### src/rtl/mem_port_arbiter_if.sv
// ---------------------------------------------------------------------------
// mem_port_arbiter_if
//   Single-ported memory bus between the fetch/data arbiter and the memory.
//   One request channel (valid/ready with doubleword address and store
//   qualifiers) and one in-order response strobe with data.
//
//   master : arbiter side (drives requests, receives responses)
//   slave  : memory side  (accepts requests, drives responses)
// ---------------------------------------------------------------------------
interface mem_port_arbiter_if;
  logic        mem_req_valid;
  logic        mem_req_ready;
  logic [63:0] mem_req_addr;
  logic        mem_req_we;
  logic [63:0] mem_req_wdata;
  logic [7:0]  mem_req_wmask;
  logic        mem_resp_valid;
  logic [63:0] mem_resp_data;

  modport master (
    output mem_req_valid, mem_req_addr, mem_req_we, mem_req_wdata, mem_req_wmask,
    input  mem_req_ready, mem_resp_valid, mem_resp_data
  );

  modport slave (
    input  mem_req_valid, mem_req_addr, mem_req_we, mem_req_wdata, mem_req_wmask,
    output mem_req_ready, mem_resp_valid, mem_resp_data
  );
endinterface

### src/rtl/mem_port_arbiter.sv
// ---------------------------------------------------------------------------
// mem_port_arbiter
//   Shares one memory port between instruction fetch and data load/store.
//   Fetches are served from a one-doubleword fetch buffer; a miss refills it.
//   At most one memory request is outstanding at any time.
//
//   Parameter DATA_PRIO : 1 = data wins when fetch miss and data are both
//                         pending, 0 = fetch wins.
//   Macro ARB_STORE_SNOOP_EN : when defined, an accepted store to the
//                         buffered doubleword invalidates the fetch buffer.
//
//   Ports
//     clk, rstn            clock, asynchronous active-low reset
//     if_request, pc       fetch request / 4-byte aligned fetch address
//     inst, if_stall       instruction word / fetch not yet satisfied
//     re_mem, we_mem       data load / store request
//     address              data byte address
//     wdata_mem, wmask_mem lane-positioned store data / byte enables
//     rdata_mem, mem_stall load doubleword (unshifted) / data access busy
//     mem                  memory bus (master modport)
// ---------------------------------------------------------------------------
module mem_port_arbiter #(
  parameter bit DATA_PRIO = 1'b1
) (
  input  logic        clk,
  input  logic        rstn,
  input  logic        if_request,
  input  logic [63:0] pc,
  output logic [31:0] inst,
  output logic        if_stall,
  input  logic        re_mem,
  input  logic        we_mem,
  input  logic [63:0] address,
  input  logic [63:0] wdata_mem,
  input  logic [7:0]  wmask_mem,
  output logic [63:0] rdata_mem,
  output logic        mem_stall,
  mem_port_arbiter_if.master mem
);

  typedef enum logic [2:0] {
    IDLE    = 3'd0,
    IF_REQ  = 3'd1,
    IF_WAIT = 3'd2,
    D_REQ   = 3'd3,
    D_WAIT  = 3'd4,
    D_DONE  = 3'd5
  } state_t;

  // Request fields captured when leaving IDLE and held until accepted.
  // Fetch and load requests carry zero store qualifiers.
  typedef struct packed {
    logic [60:0] dw;
    logic        we;
    logic [63:0] wdata;
    logic [7:0]  wmask;
  } mem_req_t;

  state_t      state_q, state_d;
  mem_req_t    req_q, req_d;
  logic        buf_vld_q, buf_vld_d;
  logic [60:0] buf_tag_q, buf_tag_d;
  logic [63:0] buf_data_q, buf_data_d;
  logic [63:0] rdata_q, rdata_d;

  logic hit, fetch_miss, data_pend, snoop_hit, req_valid;

  // pc[1:0] and address[2:0] carry no information for doubleword access
  logic unused_bits;
  assign unused_bits = ^{pc[1:0], address[2:0]};

  assign hit        = buf_vld_q & (buf_tag_q == pc[63:3]);
  assign fetch_miss = if_request & ~hit;
  assign data_pend  = re_mem | we_mem;

`ifdef ARB_STORE_SNOOP_EN
  // A store to the buffered doubleword makes the buffered copy stale.
  assign snoop_hit = req_q.we & (req_q.dw == buf_tag_q);
`else
  // Stores never touch the fetch buffer.
  assign snoop_hit = 1'b0;
`endif

  // Core-facing outputs
  assign inst      = pc[2] ? buf_data_q[63:32] : buf_data_q[31:0];
  assign if_stall  = if_request & ~hit;
  assign mem_stall = data_pend & (state_q != D_DONE);
  assign rdata_mem = rdata_q;

  // Memory-facing outputs
  assign mem.mem_req_valid = req_valid;
  assign mem.mem_req_addr  = {req_q.dw, 3'b000};
  assign mem.mem_req_we    = req_q.we;
  assign mem.mem_req_wdata = req_q.wdata;
  assign mem.mem_req_wmask = req_q.wmask;

  always_comb begin
    state_d    = state_q;
    req_d      = req_q;
    buf_vld_d  = buf_vld_q;
    buf_tag_d  = buf_tag_q;
    buf_data_d = buf_data_q;
    rdata_d    = rdata_q;
    req_valid  = 1'b0;

    case (state_q)
      IDLE: begin
        if (fetch_miss && (!data_pend || !DATA_PRIO)) begin
          state_d = IF_REQ;
          req_d   = '{dw: pc[63:3], we: 1'b0, wdata: '0, wmask: '0};
        end else if (data_pend) begin
          state_d = D_REQ;
          req_d   = '{dw:    address[63:3],
                      we:    we_mem,
                      wdata: we_mem ? wdata_mem : 64'd0,
                      wmask: we_mem ? wmask_mem : 8'd0};
        end
      end

      IF_REQ: begin
        req_valid = 1'b1;
        if (mem.mem_req_ready) state_d = IF_WAIT;
      end

      // Tag comes from the captured request, not the live pc: a fetch that
      // was abandoned or redirected still fills with the line it asked for.
      IF_WAIT: begin
        if (mem.mem_resp_valid) begin
          buf_data_d = mem.mem_resp_data;
          buf_tag_d  = req_q.dw;
          buf_vld_d  = 1'b1;
          state_d    = IDLE;
        end
      end

      D_REQ: begin
        req_valid = 1'b1;
        if (mem.mem_req_ready) begin
          state_d = D_WAIT;
          if (snoop_hit) buf_vld_d = 1'b0;
        end
      end

      D_WAIT: begin
        if (mem.mem_resp_valid) begin
          rdata_d = mem.mem_resp_data;
          state_d = D_DONE;
        end
      end

      // One-cycle completion window: mem_stall drops here only.
      D_DONE: state_d = IDLE;

      default: state_d = IDLE;
    endcase
  end

  always_ff @(posedge clk or negedge rstn) begin
    if (!rstn) begin
      state_q    <= IDLE;
      req_q      <= '0;
      buf_vld_q  <= 1'b0;
      buf_tag_q  <= '0;
      buf_data_q <= '0;
      rdata_q    <= '0;
    end else begin
      state_q    <= state_d;
      req_q      <= req_d;
      buf_vld_q  <= buf_vld_d;
      buf_tag_q  <= buf_tag_d;
      buf_data_q <= buf_data_d;
      rdata_q    <= rdata_d;
    end
  end

  // A stalled request must not change under the memory's feet.
  a_req_hold: assert property (@(posedge clk) disable iff (!rstn)
    (req_valid && !mem.mem_req_ready) |=>
      (req_valid && $stable(req_q)));

endmodule

### src/flat_wrapper.sv
// flat-port wrapper written by rule: the top's interface ports become plain ports
module mem_port_arbiter_flat 
#(
  parameter bit DATA_PRIO = 1'b1
)
  (clk, rstn, if_request, pc, inst, if_stall, re_mem, we_mem, address, wdata_mem, wmask_mem, rdata_mem, mem_stall, mem_mem_req_valid, mem_mem_req_addr, mem_mem_req_we, mem_mem_req_wdata, mem_mem_req_wmask, mem_mem_req_ready, mem_mem_resp_valid, mem_mem_resp_data);
  mem_port_arbiter_if mem_i ();
  input  logic clk;
  input  logic rstn;
  input  logic if_request;
  input  logic [63:0] pc;
  output logic [31:0] inst;
  output logic if_stall;
  input  logic re_mem;
  input  logic we_mem;
  input  logic [63:0] address;
  input  logic [63:0] wdata_mem;
  input  logic [7:0] wmask_mem;
  output logic [63:0] rdata_mem;
  output logic mem_stall;
  output wire logic [$bits(mem_i.mem_req_valid)-1:0] mem_mem_req_valid;
  output wire logic [$bits(mem_i.mem_req_addr)-1:0] mem_mem_req_addr;
  output wire logic [$bits(mem_i.mem_req_we)-1:0] mem_mem_req_we;
  output wire logic [$bits(mem_i.mem_req_wdata)-1:0] mem_mem_req_wdata;
  output wire logic [$bits(mem_i.mem_req_wmask)-1:0] mem_mem_req_wmask;
  input wire logic [$bits(mem_i.mem_req_ready)-1:0] mem_mem_req_ready;
  input wire logic [$bits(mem_i.mem_resp_valid)-1:0] mem_mem_resp_valid;
  input wire logic [$bits(mem_i.mem_resp_data)-1:0] mem_mem_resp_data;
  assign mem_mem_req_valid = mem_i.mem_req_valid;
  assign mem_mem_req_addr = mem_i.mem_req_addr;
  assign mem_mem_req_we = mem_i.mem_req_we;
  assign mem_mem_req_wdata = mem_i.mem_req_wdata;
  assign mem_mem_req_wmask = mem_i.mem_req_wmask;
  assign mem_i.mem_req_ready = mem_mem_req_ready;
  assign mem_i.mem_resp_valid = mem_mem_resp_valid;
  assign mem_i.mem_resp_data = mem_mem_resp_data;
  mem_port_arbiter #(.DATA_PRIO(DATA_PRIO)) u_core (.clk(clk), .rstn(rstn), .if_request(if_request), .pc(pc), .inst(inst), .if_stall(if_stall), .re_mem(re_mem), .we_mem(we_mem), .address(address), .wdata_mem(wdata_mem), .wmask_mem(wmask_mem), .rdata_mem(rdata_mem), .mem_stall(mem_stall), .mem(mem_i));
endmodule
### config.mk
export PLATFORM = ihp-sg13g2
export DESIGN_NAME = mem_port_arbiter_flat
export DESIGN_NICKNAME = d
export VERILOG_FILES = /design/src/rtl/mem_port_arbiter_if.sv /design/src/rtl/mem_port_arbiter.sv /design/src/flat_wrapper.sv
export SDC_FILE = /design/constraint.sdc
export NUM_CORES = 1
export LEC_CHECK = 0
export BUFFER_PORTS_ARGS = -buffer_cell sg13g2_buf_2
export CORE_AREA = 25 25 271 274
export DETAILED_ROUTE_END_ITERATION = 16
export DIE_AREA = 0 0 296 299
export GPL_TIMING_DRIVEN = 0
export PLACE_DENSITY = 0.78
export SLEW_MARGIN = 20
export SYNTH_ARGS = -nofsm -noshare
export SYNTH_HDL_FRONTEND = slang
export SYNTH_SLANG_ARGS = --single-unit
### constraint.sdc
create_clock -name clk -period 1.3 [get_ports clk]
set_input_delay 0.195 -clock clk [delete_from_list [all_inputs] [get_ports clk]]
set_output_delay 0.195 -clock clk [all_outputs]
set_load 0.1 [all_outputs]
## Yosys cells after proc, flatten, opt, wreduce, memory -nomap -nowiden

Index checks and enable logic that the tools add are counted.

- Bits of input ports: 271
- Bits in latches: 0
- Register bits: 327
- ROM bits: 0
- RAM bits: 0
- Memories: 0

- Multiplexer cells: 13
- Shift-type cells: 0
- Magnitude comparators: 0
- $mul: 0
- Add/subtract/negate cells: 0
- Bitwise gates (word level): 5
- Reduce and logical (&&, ||, !) cells: 9
- Equality and inequality tests: 11
- Div/mod/pow operators: 0

Operators by type and width:

| cell | number |
|---|---|
| 134-bit two-way mux | 2 |
| 64-bit two-way mux | 1 |
| 61-bit equality test | 1 |
| 32-bit two-way mux | 1 |
| 3-bit two-way mux | 6 |
| 3-bit one-hot mux with 5 select lines | 1 |
| 8-bit two-way mux | 1 |
| 2-bit != test, second input constant | 4 |
| 3-bit by 2-bit equality test with 1-bit output, second input constant | 2 |
| 2-bit AND reduction | 3 |
| 5-bit AND reduction | 1 |
| 1-bit AND | 3 |
| 3-bit by 1-bit equality test with 1-bit output, second input constant | 1 |
| 3-bit equality test, second input constant | 1 |
| 3-bit zero test | 1 |
| 3-bit by 1-bit != test with 1-bit output, second input constant | 1 |
| 3-bit != test, second input constant | 1 |
| 2-bit nonzero test | 1 |
| 2-bit OR reduction | 1 |
| 1-bit logical AND | 1 |
| 1-bit zero test | 1 |
| 1-bit two-way mux | 1 |
| 1-bit inverter | 1 |
| 1-bit bitwise OR | 1 |

## Logic depth before layout (Yosys ltp)

Gate-level depths: netlist of run 1.

- Depth in word-level cells: 7
- Mapped depth: 11
- Gate-level depth less buffers: 7

## Worst setup path before layout of run 1

Ideal clock, no wire load.

- Path kind: input -> output
- From: in we_mem
- To: out mem_stall
- Buffers on the path: 3
- Slack: -0.140 ns
- Cell stages on the path: 5
- Required time: 1.105 ns
- Arrival: 1.245 ns
- Cell sequence: nor2_1 buf_1 buf_1 buf_1 a21oi_1

- Cells in the longest elaborated chain, start to end: 2

RTL lines:

| item | line | text |
|---|---|---|
| start, declared | flat_wrapper.sv:15 | `input logic we_mem;` |
| 1-bit bitwise OR | mem_port_arbiter.sv:74 | `assign data_pend = re_mem \| we_mem;` |
| 1-bit AND | mem_port_arbiter.sv:87 | `assign mem_stall = data_pend & (state_q != D_DONE);` |
| end, declared | flat_wrapper.sv:20 | `output logic mem_stall;` |

Every way passes these cells.

## Final worst setup path of run 1

- From: reg u_core.buf_tag_q[32]
- To: reg u_core.req_q, in the netlist u_core.mem.mem_req_wdata[5]

- Cells in the longest elaborated chain, start to end: 7
- Elaborated cells between the ends (all ways): 8

RTL lines:

| item | line | text |
|---|---|---|
| start, declared | mem_port_arbiter.sv:62 | `logic [60:0] buf_tag_q, buf_tag_d;` |
| start signal, assigned | mem_port_arbiter.sv:170 | `buf_tag_q <= buf_tag_d;` |
| 61-bit equality test (*) | mem_port_arbiter.sv:72 | `assign hit = buf_vld_q & (buf_tag_q == pc[63:3]);` |
| 1-bit AND (*) | mem_port_arbiter.sv:72 |  |
| 1-bit inverter (*) | mem_port_arbiter.sv:73 | `assign fetch_miss = if_request & ~hit;` |
| 1-bit AND (*) | mem_port_arbiter.sv:73 |  |
| 1-bit logical AND (*) | mem_port_arbiter.sv:108 | `if (fetch_miss && (!data_pend \|\| !DATA_PRIO)) begin` |
| 2-bit nonzero test (no source line) | - |  |
| 2-bit AND reduction (no source line) | - |  |
| end signal, assigned | mem_port_arbiter.sv:168 | `req_q <= req_d;` |
| end, declared | mem_port_arbiter.sv:60 | `mem_req_t req_q, req_d;` |

Every way passes the cells marked *; elsewhere a longest branch is shown, timed or not.
A chain may end at the register's enable or synchronous reset.

==> results.toml, run 1 <==
[run_status]
status = "complete, but fails checks"
violations = "negative setup slack"

[yosys]
synthSimpleGateAreaFrac_pct = 10.92
synth-xor-area-share_pct = 2.533
ys_seq_elements = 327
synth_area_sq_mm = 0.02866
ys_warn_count = 1
synthMuxAreaShare_pct = 13.99
synth-compound-area-share_pct = 12.33
ys.flop_type = "dfrbpq_1"
synth_cells = 1393
syn_avg_cell_area_sq_um = 20.57
ys_types = 32
synth_comb_area_leader = "multiplexers"
ys_seq_area_share_pct = 55.90

[pwr]
power.leakage_uw = 1.677
irDropWorstVdd_uv = 21810
p_per_area_mw_per_mm2 = 1435

[global_routing]
grt_max_degree = 9
grt_pass1_wl_microns = 128300
grt_usage_pct = 12.94
grt_antenna_before_repair = 0
overflow = 0
grt_pass1_vias = 15020

[job]
maxCapViolCount = 0

[route]
drc = 0
drt_iter0_drc = 1381
wl_metal2_microns = 45350
metal3WireLength_microns = 42150
wl_metal4_microns = 4890
wl_microns = 92610
drtPass1Iterations = 5
ant_nets = 0
wire_per_inst_microns = 42.64
vias = 14830
viasPerCell = 6.827
maxUsedRoutingLayer = "Metal5"

[worst_setup_path]
worst-r2r-cell-count = 15
crit_arrival_ns = 2.14
r2r_start = "u_core.buf_tag_q[32]$_DFFE_PN0P_"
setup.worst_path.end = "u_core.mem.mem_req_wdata[5]$_DFFE_PN0P_"
end_kind = "register"
startpoint = "u_core.buf_tag_q[32]$_DFFE_PN0P_"
worstPathRequired_ns = 1.49
path_class = "reg -> reg"
startpoint_type = "register"
worst-path-max-fanout = 8
regToRegSetupSlack_ns = -0.65
regToRegEndpoint = "u_core.mem.mem_req_wdata[5]$_DFFE_PN0P_"

[placed_design]
dp_hpwl_microns = 72960
place.gp.congestion = 0.6323
io_buffer_count = 496

[clock_network]
cts_max_level = 3
clkSinkCount = 327
hold_buffers = 0
cts_tree = "built"
cts_inserted_buffers = 50
path_clk_slew_ns = 0.03
clk_path_buf_depth = 3
cts_root_buffer = "buf_8"
clk_latency_ns = 0.33

[timing]
setup_violations = 136
whs_ns = 0.06315
period_share_pct = 150.0
slew_violations = 0
final-hold-violation-count = 0
drv_fanout = 0
fin_crit_ns = 1.950
relSlewSlack_pct = 84.91
rsz0062_at_grt = "true"
finClkSkew_ns = 0.01500
worst_slack_ns = -0.6497
tightest_slew_ns = 0.3784
fmax_mhz = 512.9

[layout]
diodes = 0
final_common_cell = "buf_2"
nFillCells = 2743
area_growth_pct = 37.47
drive_above_1_share_pct = 32.64
final_core_util_pct = 65.37
final_cell_mix = "buf_2 (535), dfrbpq_1 (323), buf_1 (221), mux2_1 (221), o21ai_1 (137)"
nets = 2437

[floorplan]
io_pins = 507
fp.dieW_microns = 296
dieArea_sq_mm = 0.08850
rows = 65
core-area_sq_mm = 0.06027
die_h_microns = 299
start_util_pct = 47.55
taps = 0

[hold_path]
hold_path.class = "in -> reg"
hold_depth = 3
-- report_power, final --
| group | switching (uW) | internal [uW] |
|---|---|---|
| combinational | 17700 | 7010 |
| sequential | 2370 | 20500 |
| clock | 3120 | 5840 |
-- cells by family (layout without fill, tap and decap cells) --
kind of cell    Yosys count  after routing
buf+inv                 138            915
mux                     221            221
other cells               1              3
flops                   327            327
compound gates          337            337
simple gates            319            319
xor+xnor                 50             50
-- cell type report --
cell class	count	area, sq um	area share [%]
plain buffers	126	1707	4.334
inverters	5	39.92	0.1013
clock buffers	57	2390	6.065
tie cells	3	21.77	0.05527
repair buffers	726	7711	19.57
flip-flops and latches	327	16030	40.68
clock inverters	1	5.443	0.01382
multi-input cells	927	11490	29.18
-- flip-flops by register name, summed over array words and instances, names as in the netlist --
name	cells
u_core.mem.mem_req_we	1
u_core.buf_tag_q	61
u_core.mem.mem_req_wmask	8
u_core.mem.mem_req_addr	61
u_core.state_q	3
u_core.buf_vld_q	1
u_core.mem.mem_req_wdata	64
u_core.rdata_mem	64
u_core.buf_data_q	64
-- routing by layer --
| metal | vias up | track usage, % |
|---|---|---|
| Metal5 | - | 0.1076 |
| Metal4 | 12 | 1.039 |
| Metal3 | 598 | 21.00 |
| Metal2 | 7281 | 30.72 |
| Metal1 | 6938 | - |
-- stage by stage --
stage / TNS [ns] / total power, uW / area [sq um] / instances / setup WS, ns
CTS: -74.73 / 55640 / 38410 / 2145 / -0.6977
global route: -90.74 / 58190 / 39400 / 2172 / -0.7548
floorplan: -3.428 / 39780 / 28850 / 1395 / -0.1404
detailed placement: -260.67 / 46310 / 34650 / 2071 / -1.647
global placement: -1071.97 / 45470 / 33350 / 1891 / -3.167
finish: -77.06 / 56550 / 39400 / 2172 / -0.6497
-- worst max-delay path: stages (launching register included) --
cell,delay [ns]
dfrbpq_1,0.19
xor2_1,0.16
nor4_2,0.24
nand4_1,0.18
nor3_2,0.14
buf_8,0.11
a21o_2,0.13
buf_16,0.09
inv_8,0.02
buf_2,0.08
buf_16,0.08
buf_16,0.08
buf_4,0.08
buf_16,0.07
buf_16,0.07
o21ai_1,0.08
-- cells in the mapped netlist, types with 15 or more instances --
master	instances	area, sq um
nand3b_1	119	1511
o21ai_1	137	1243
a221oi_1	63	914.5
nand2_1	75	544.3
buf_1	94	682.2
nand2b_1	15	136.1
nor2_1	64	464.5
mux2_1	221	4010
xor2_1	27	391.9
a22oi_1	72	781.1
xnor2_1	23	333.8
buf_2	28	254.0
a21oi_1	64	580.6
dfrbpq_1	327	16020
-- what timing repair did --
item | 4_1_cts | 5_1_grt
pin swaps | 27 | 19
setup buffers | 19 | 34
gates resized for setup | 185 | 90
hold endpoints to repair | 0 | 0
setup endpoints to repair | 342 | 274
-- how the worst min path moves through the flow --
stage                                                 start                                 endpoint
finish                                         wdata_mem[0]  u_core.mem.mem_req_wdata[0]$_DFFE_PN0P_
global route                                   wdata_mem[8]  u_core.mem.mem_req_wdata[8]$_DFFE_PN0P_
CTS                                            wdata_mem[0]  u_core.mem.mem_req_wdata[0]$_DFFE_PN0P_
detailed placement  u_core.mem.mem_req_wmask[4]$_DFFE_PN0P_  u_core.mem.mem_req_wmask[4]$_DFFE_PN0P_
global placement    u_core.mem.mem_req_wmask[5]$_DFFE_PN0P_  u_core.mem.mem_req_wmask[5]$_DFFE_PN0P_
floorplan                                              rstn         u_core.buf_data_q[0]$_DFFE_PN0P_
Note: power is estimated with default switching activity, not from simulation.
==> run 2, diff against run 1 <==
- ABC_AREA: default -> 1
- CORE_AREA: 25 25 271 274 -> 25 25 270 273
- DIE_AREA: 0 0 296 299 -> 0 0 295 298
- SKIP_CTS_REPAIR_TIMING: default -> 1
==> run 2 against run 1 <==
Against the previous run:
- the run still ends with negative setup slack unresolved
- clock-buffer cell count is the same
- sequential power is 5% lower
- global-route usage down 0.66 points
- routed wire length down 4.5%
- critical endpoint is now u_core.mem.mem_req_wdata[13]$_DFFE_PN0P_
- largest cell class unchanged
==> results.toml, run 2 <==
[yosys]
synth_common_cells = "nand2_1 (610), dfrbpq_1 (327), o21ai_1 (204), inv_1 (95), mux2_1 (77)"
synth_cells = 1713
syn_avg_cell_area_sq_um = 16.65
ys_types = 23
synth_most_common_cell = "nand2_1"
yosys-top-cells-area = "dfrbpq_1 (56%), nand2_1 (16%), o21ai_1 (6.5%)"
ys_seq_elements = 327
synth_area_leader_cell = "dfrbpq_1"
ys.flop_type = "dfrbpq_1"
ys_warn_count = 1
ys_seq_area_share_pct = 56.15
yosysTopAreaCellShare_pct = 56.15
synth_area_sq_mm = 0.02853

[timing]
worst_slack_ns = -0.5383
period_share_pct = 141.4
slew_violations = 0
fmax_mhz = 544.0
setup_violations = 166
final-hold-violation-count = 0
rsz0062_at_grt = "true"
fin_crit_ns = 1.838
finClkSkew_ns = 0.01321
tightest_slew_ns = 0.3181
drv_fanout = 0
relSlewSlack_pct = 87.31

[run_status]
violations = "negative setup slack"
status = "complete, but fails checks"

[layout]
diodes = 0
final_core_util_pct = 65.66
fin_area_sq_mm = 0.03941
final_common_cell = "buf_2"
nets = 2729
final_cell_mix = "buf_2 (530), nand2_1 (502), dfrbpq_1 (321)"
area_growth_pct = 38.15
drive_above_1_share_pct = 37.13

[placed_design]
io_buffer_count = 496
place.gp.congestion = 0.6012
dp_hpwl_microns = 70800
dpl_cell_area_sq_mm = 0.03421

[clock_network]
clkSinkCount = 327
cts_tree = "built"
cts_max_level = 3
clk_path_buf_depth = 3
cts_root_buffer = "buf_8"
clk_latency_ns = 0.32
cts_inserted_buffers = 50
path_clk_slew_ns = 0.03

[route]
wl_microns = 88460
vias = 14970
ant_nets = 0
drt_iter0_drc = 1347
viasPerCell = 6.073
drc = 0
drtPass1Iterations = 5
wire_per_inst_microns = 35.90

[global_routing]
grt_max_degree = 11
overflow = 0
grt_pass1_wl_microns = 120400
grt_antenna_before_repair = 0
grt_pass1_vias = 14880
grt_usage_pct = 12.29

[floorplan]
core-area_sq_mm = 0.06003
rows = 65
die_h_microns = 298
io_pins = 507
taps = 0
start_util_pct = 47.52
dieArea_sq_mm = 0.08791
fp.dieW_microns = 295

[worst_setup_path]
worst-path-max-fanout = 8
regToRegEndpoint = "u_core.mem.mem_req_wdata[13]$_DFFE_PN0P_"
startpoint_type = "register"
end_kind = "register"
worst-r2r-cell-count = 19
worstPathRequired_ns = 1.49
crit_arrival_ns = 2.02
regToRegSetupSlack_ns = -0.54
path_class = "reg -> reg"
startpoint = "u_core.buf_tag_q[48]$_DFFE_PN0P_"
setup.worst_path.end = "u_core.mem.mem_req_wdata[13]$_DFFE_PN0P_"
r2r_start = "u_core.buf_tag_q[48]$_DFFE_PN0P_"

[hold_path]
hold_path.class = "in -> reg"

[pwr]
p_per_area_mw_per_mm2 = 1413
irDropWorstVdd_uv = 32480
power.leakage_uw = 1.658

[job]
maxCapViolCount = 0
[run 2: cell count changes after synthesis, moves of 66 or more]
cell	delta
a22oi_1	-72
inv_1	+91
mux2_1	-144
nand2_1	+535
nand2_2	+66
nand3b_1	-119
o21ai_1	+67
[run 2: layer usage]
layer   vias up  global-route usage [%]  wire length (microns)
Metal1     7233                       -                      -
Metal2     7108                   29.21                  44530
Metal3      608                   20.13                  39250
Metal4       16                  0.6830                   4526
Metal5        -                       0                    157
[run 2: cell type report]
cell class	instances	area, sq um
fill	2778	20620
sequential	327	16030
multi-input combinational	1166	10900
timing repair buffer	697	7675
clock buffer	57	2390
buffer	106	1755
inverter	107	633.2
tie	3	21.77
clock inverter	1	5.443
[run 2: worst min path at each step]
stage | start | endpoint | slack, ns | depth (start not counted)
floorplan | u_core.buf_vld_q$_DFFE_PN0P_ | u_core.buf_vld_q$_DFFE_PN0P_ | 0.26 | 1
global placement | u_core.mem.mem_req_wdata[22]$_DFFE_PN0P_ | u_core.mem.mem_req_wdata[22]$_DFFE_PN0P_ | 0.27 | 2
detailed placement | u_core.rdata_mem[42]$_DFFE_PN0P_ | u_core.rdata_mem[42]$_DFFE_PN0P_ | 0.28 | 2
CTS | wdata_mem[40] | u_core.mem.mem_req_wdata[40]$_DFFE_PN0P_ | 0.01 | 3
global route | wdata_mem[43] | u_core.mem.mem_req_wdata[43]$_DFFE_PN0P_ | 0.007 | 3
finish | wdata_mem[40] | u_core.mem.mem_req_wdata[40]$_DFFE_PN0P_ | 0.04 | 3
[run 2: report_power, final]
| group | switching (uW) | total [uW] | internal [uW] |
|---|---|---|---|
| logic | 17000 | 25100 | 8100 |
| clock network | 3080 | 8930 | 5840 |
| registers | 1880 | 21700 | 19800 |
[run 2: critical path, stage by stage (launching register included)]
cell	delay, ns
dfrbpq_1	0.20
xor2_1	0.13
nor2_1	0.13
nand2_1	0.08
nor2_1	0.08
nand2_2	0.06
nor2_2	0.06
nand2_2	0.11
buf_16	0.11
nand2_2	0.05
nand2_2	0.07
nand2_2	0.04
buf_8	0.08
buf_16	0.08
buf_16	0.08
buf_16	0.09
buf_16	0.08
buf_16	0.07
nand2_2	0.05
o21ai_1	0.05
[run 2: stage by stage]
stage          setup TNS [ns]  std cells  hold WS, ns  worst slack [ns]  total power (uW)
6_report               -65.52       2464      0.04292           -0.5383             55680
3_3_place_gp         -1049.71       2211       0.2741            -3.122             42480
2_1_floorplan         -0.9695       1715       0.2631          -0.01616             37330
3_5_place_dp          -271.15       2369       0.2803            -1.983             43270
5_1_grt                -86.38       2464     0.007032           -0.6553             57370
4_1_cts               -263.92       2427     0.009708            -1.987             52210
[run 2: kinds of logic after synthesis]
| logic type | Yosys count | share of synthesized area, % |
|---|---|---|
| flops | 327 | 56.15 |
| mux | 77 | 4.897 |
| buf+inv | 219 | 7.072 |
| other cells | 1 | 0.02544 |
| simple gates | 837 | 23.27 |
| xor+xnor | 30 | 1.526 |
| compound gates | 222 | 7.060 |
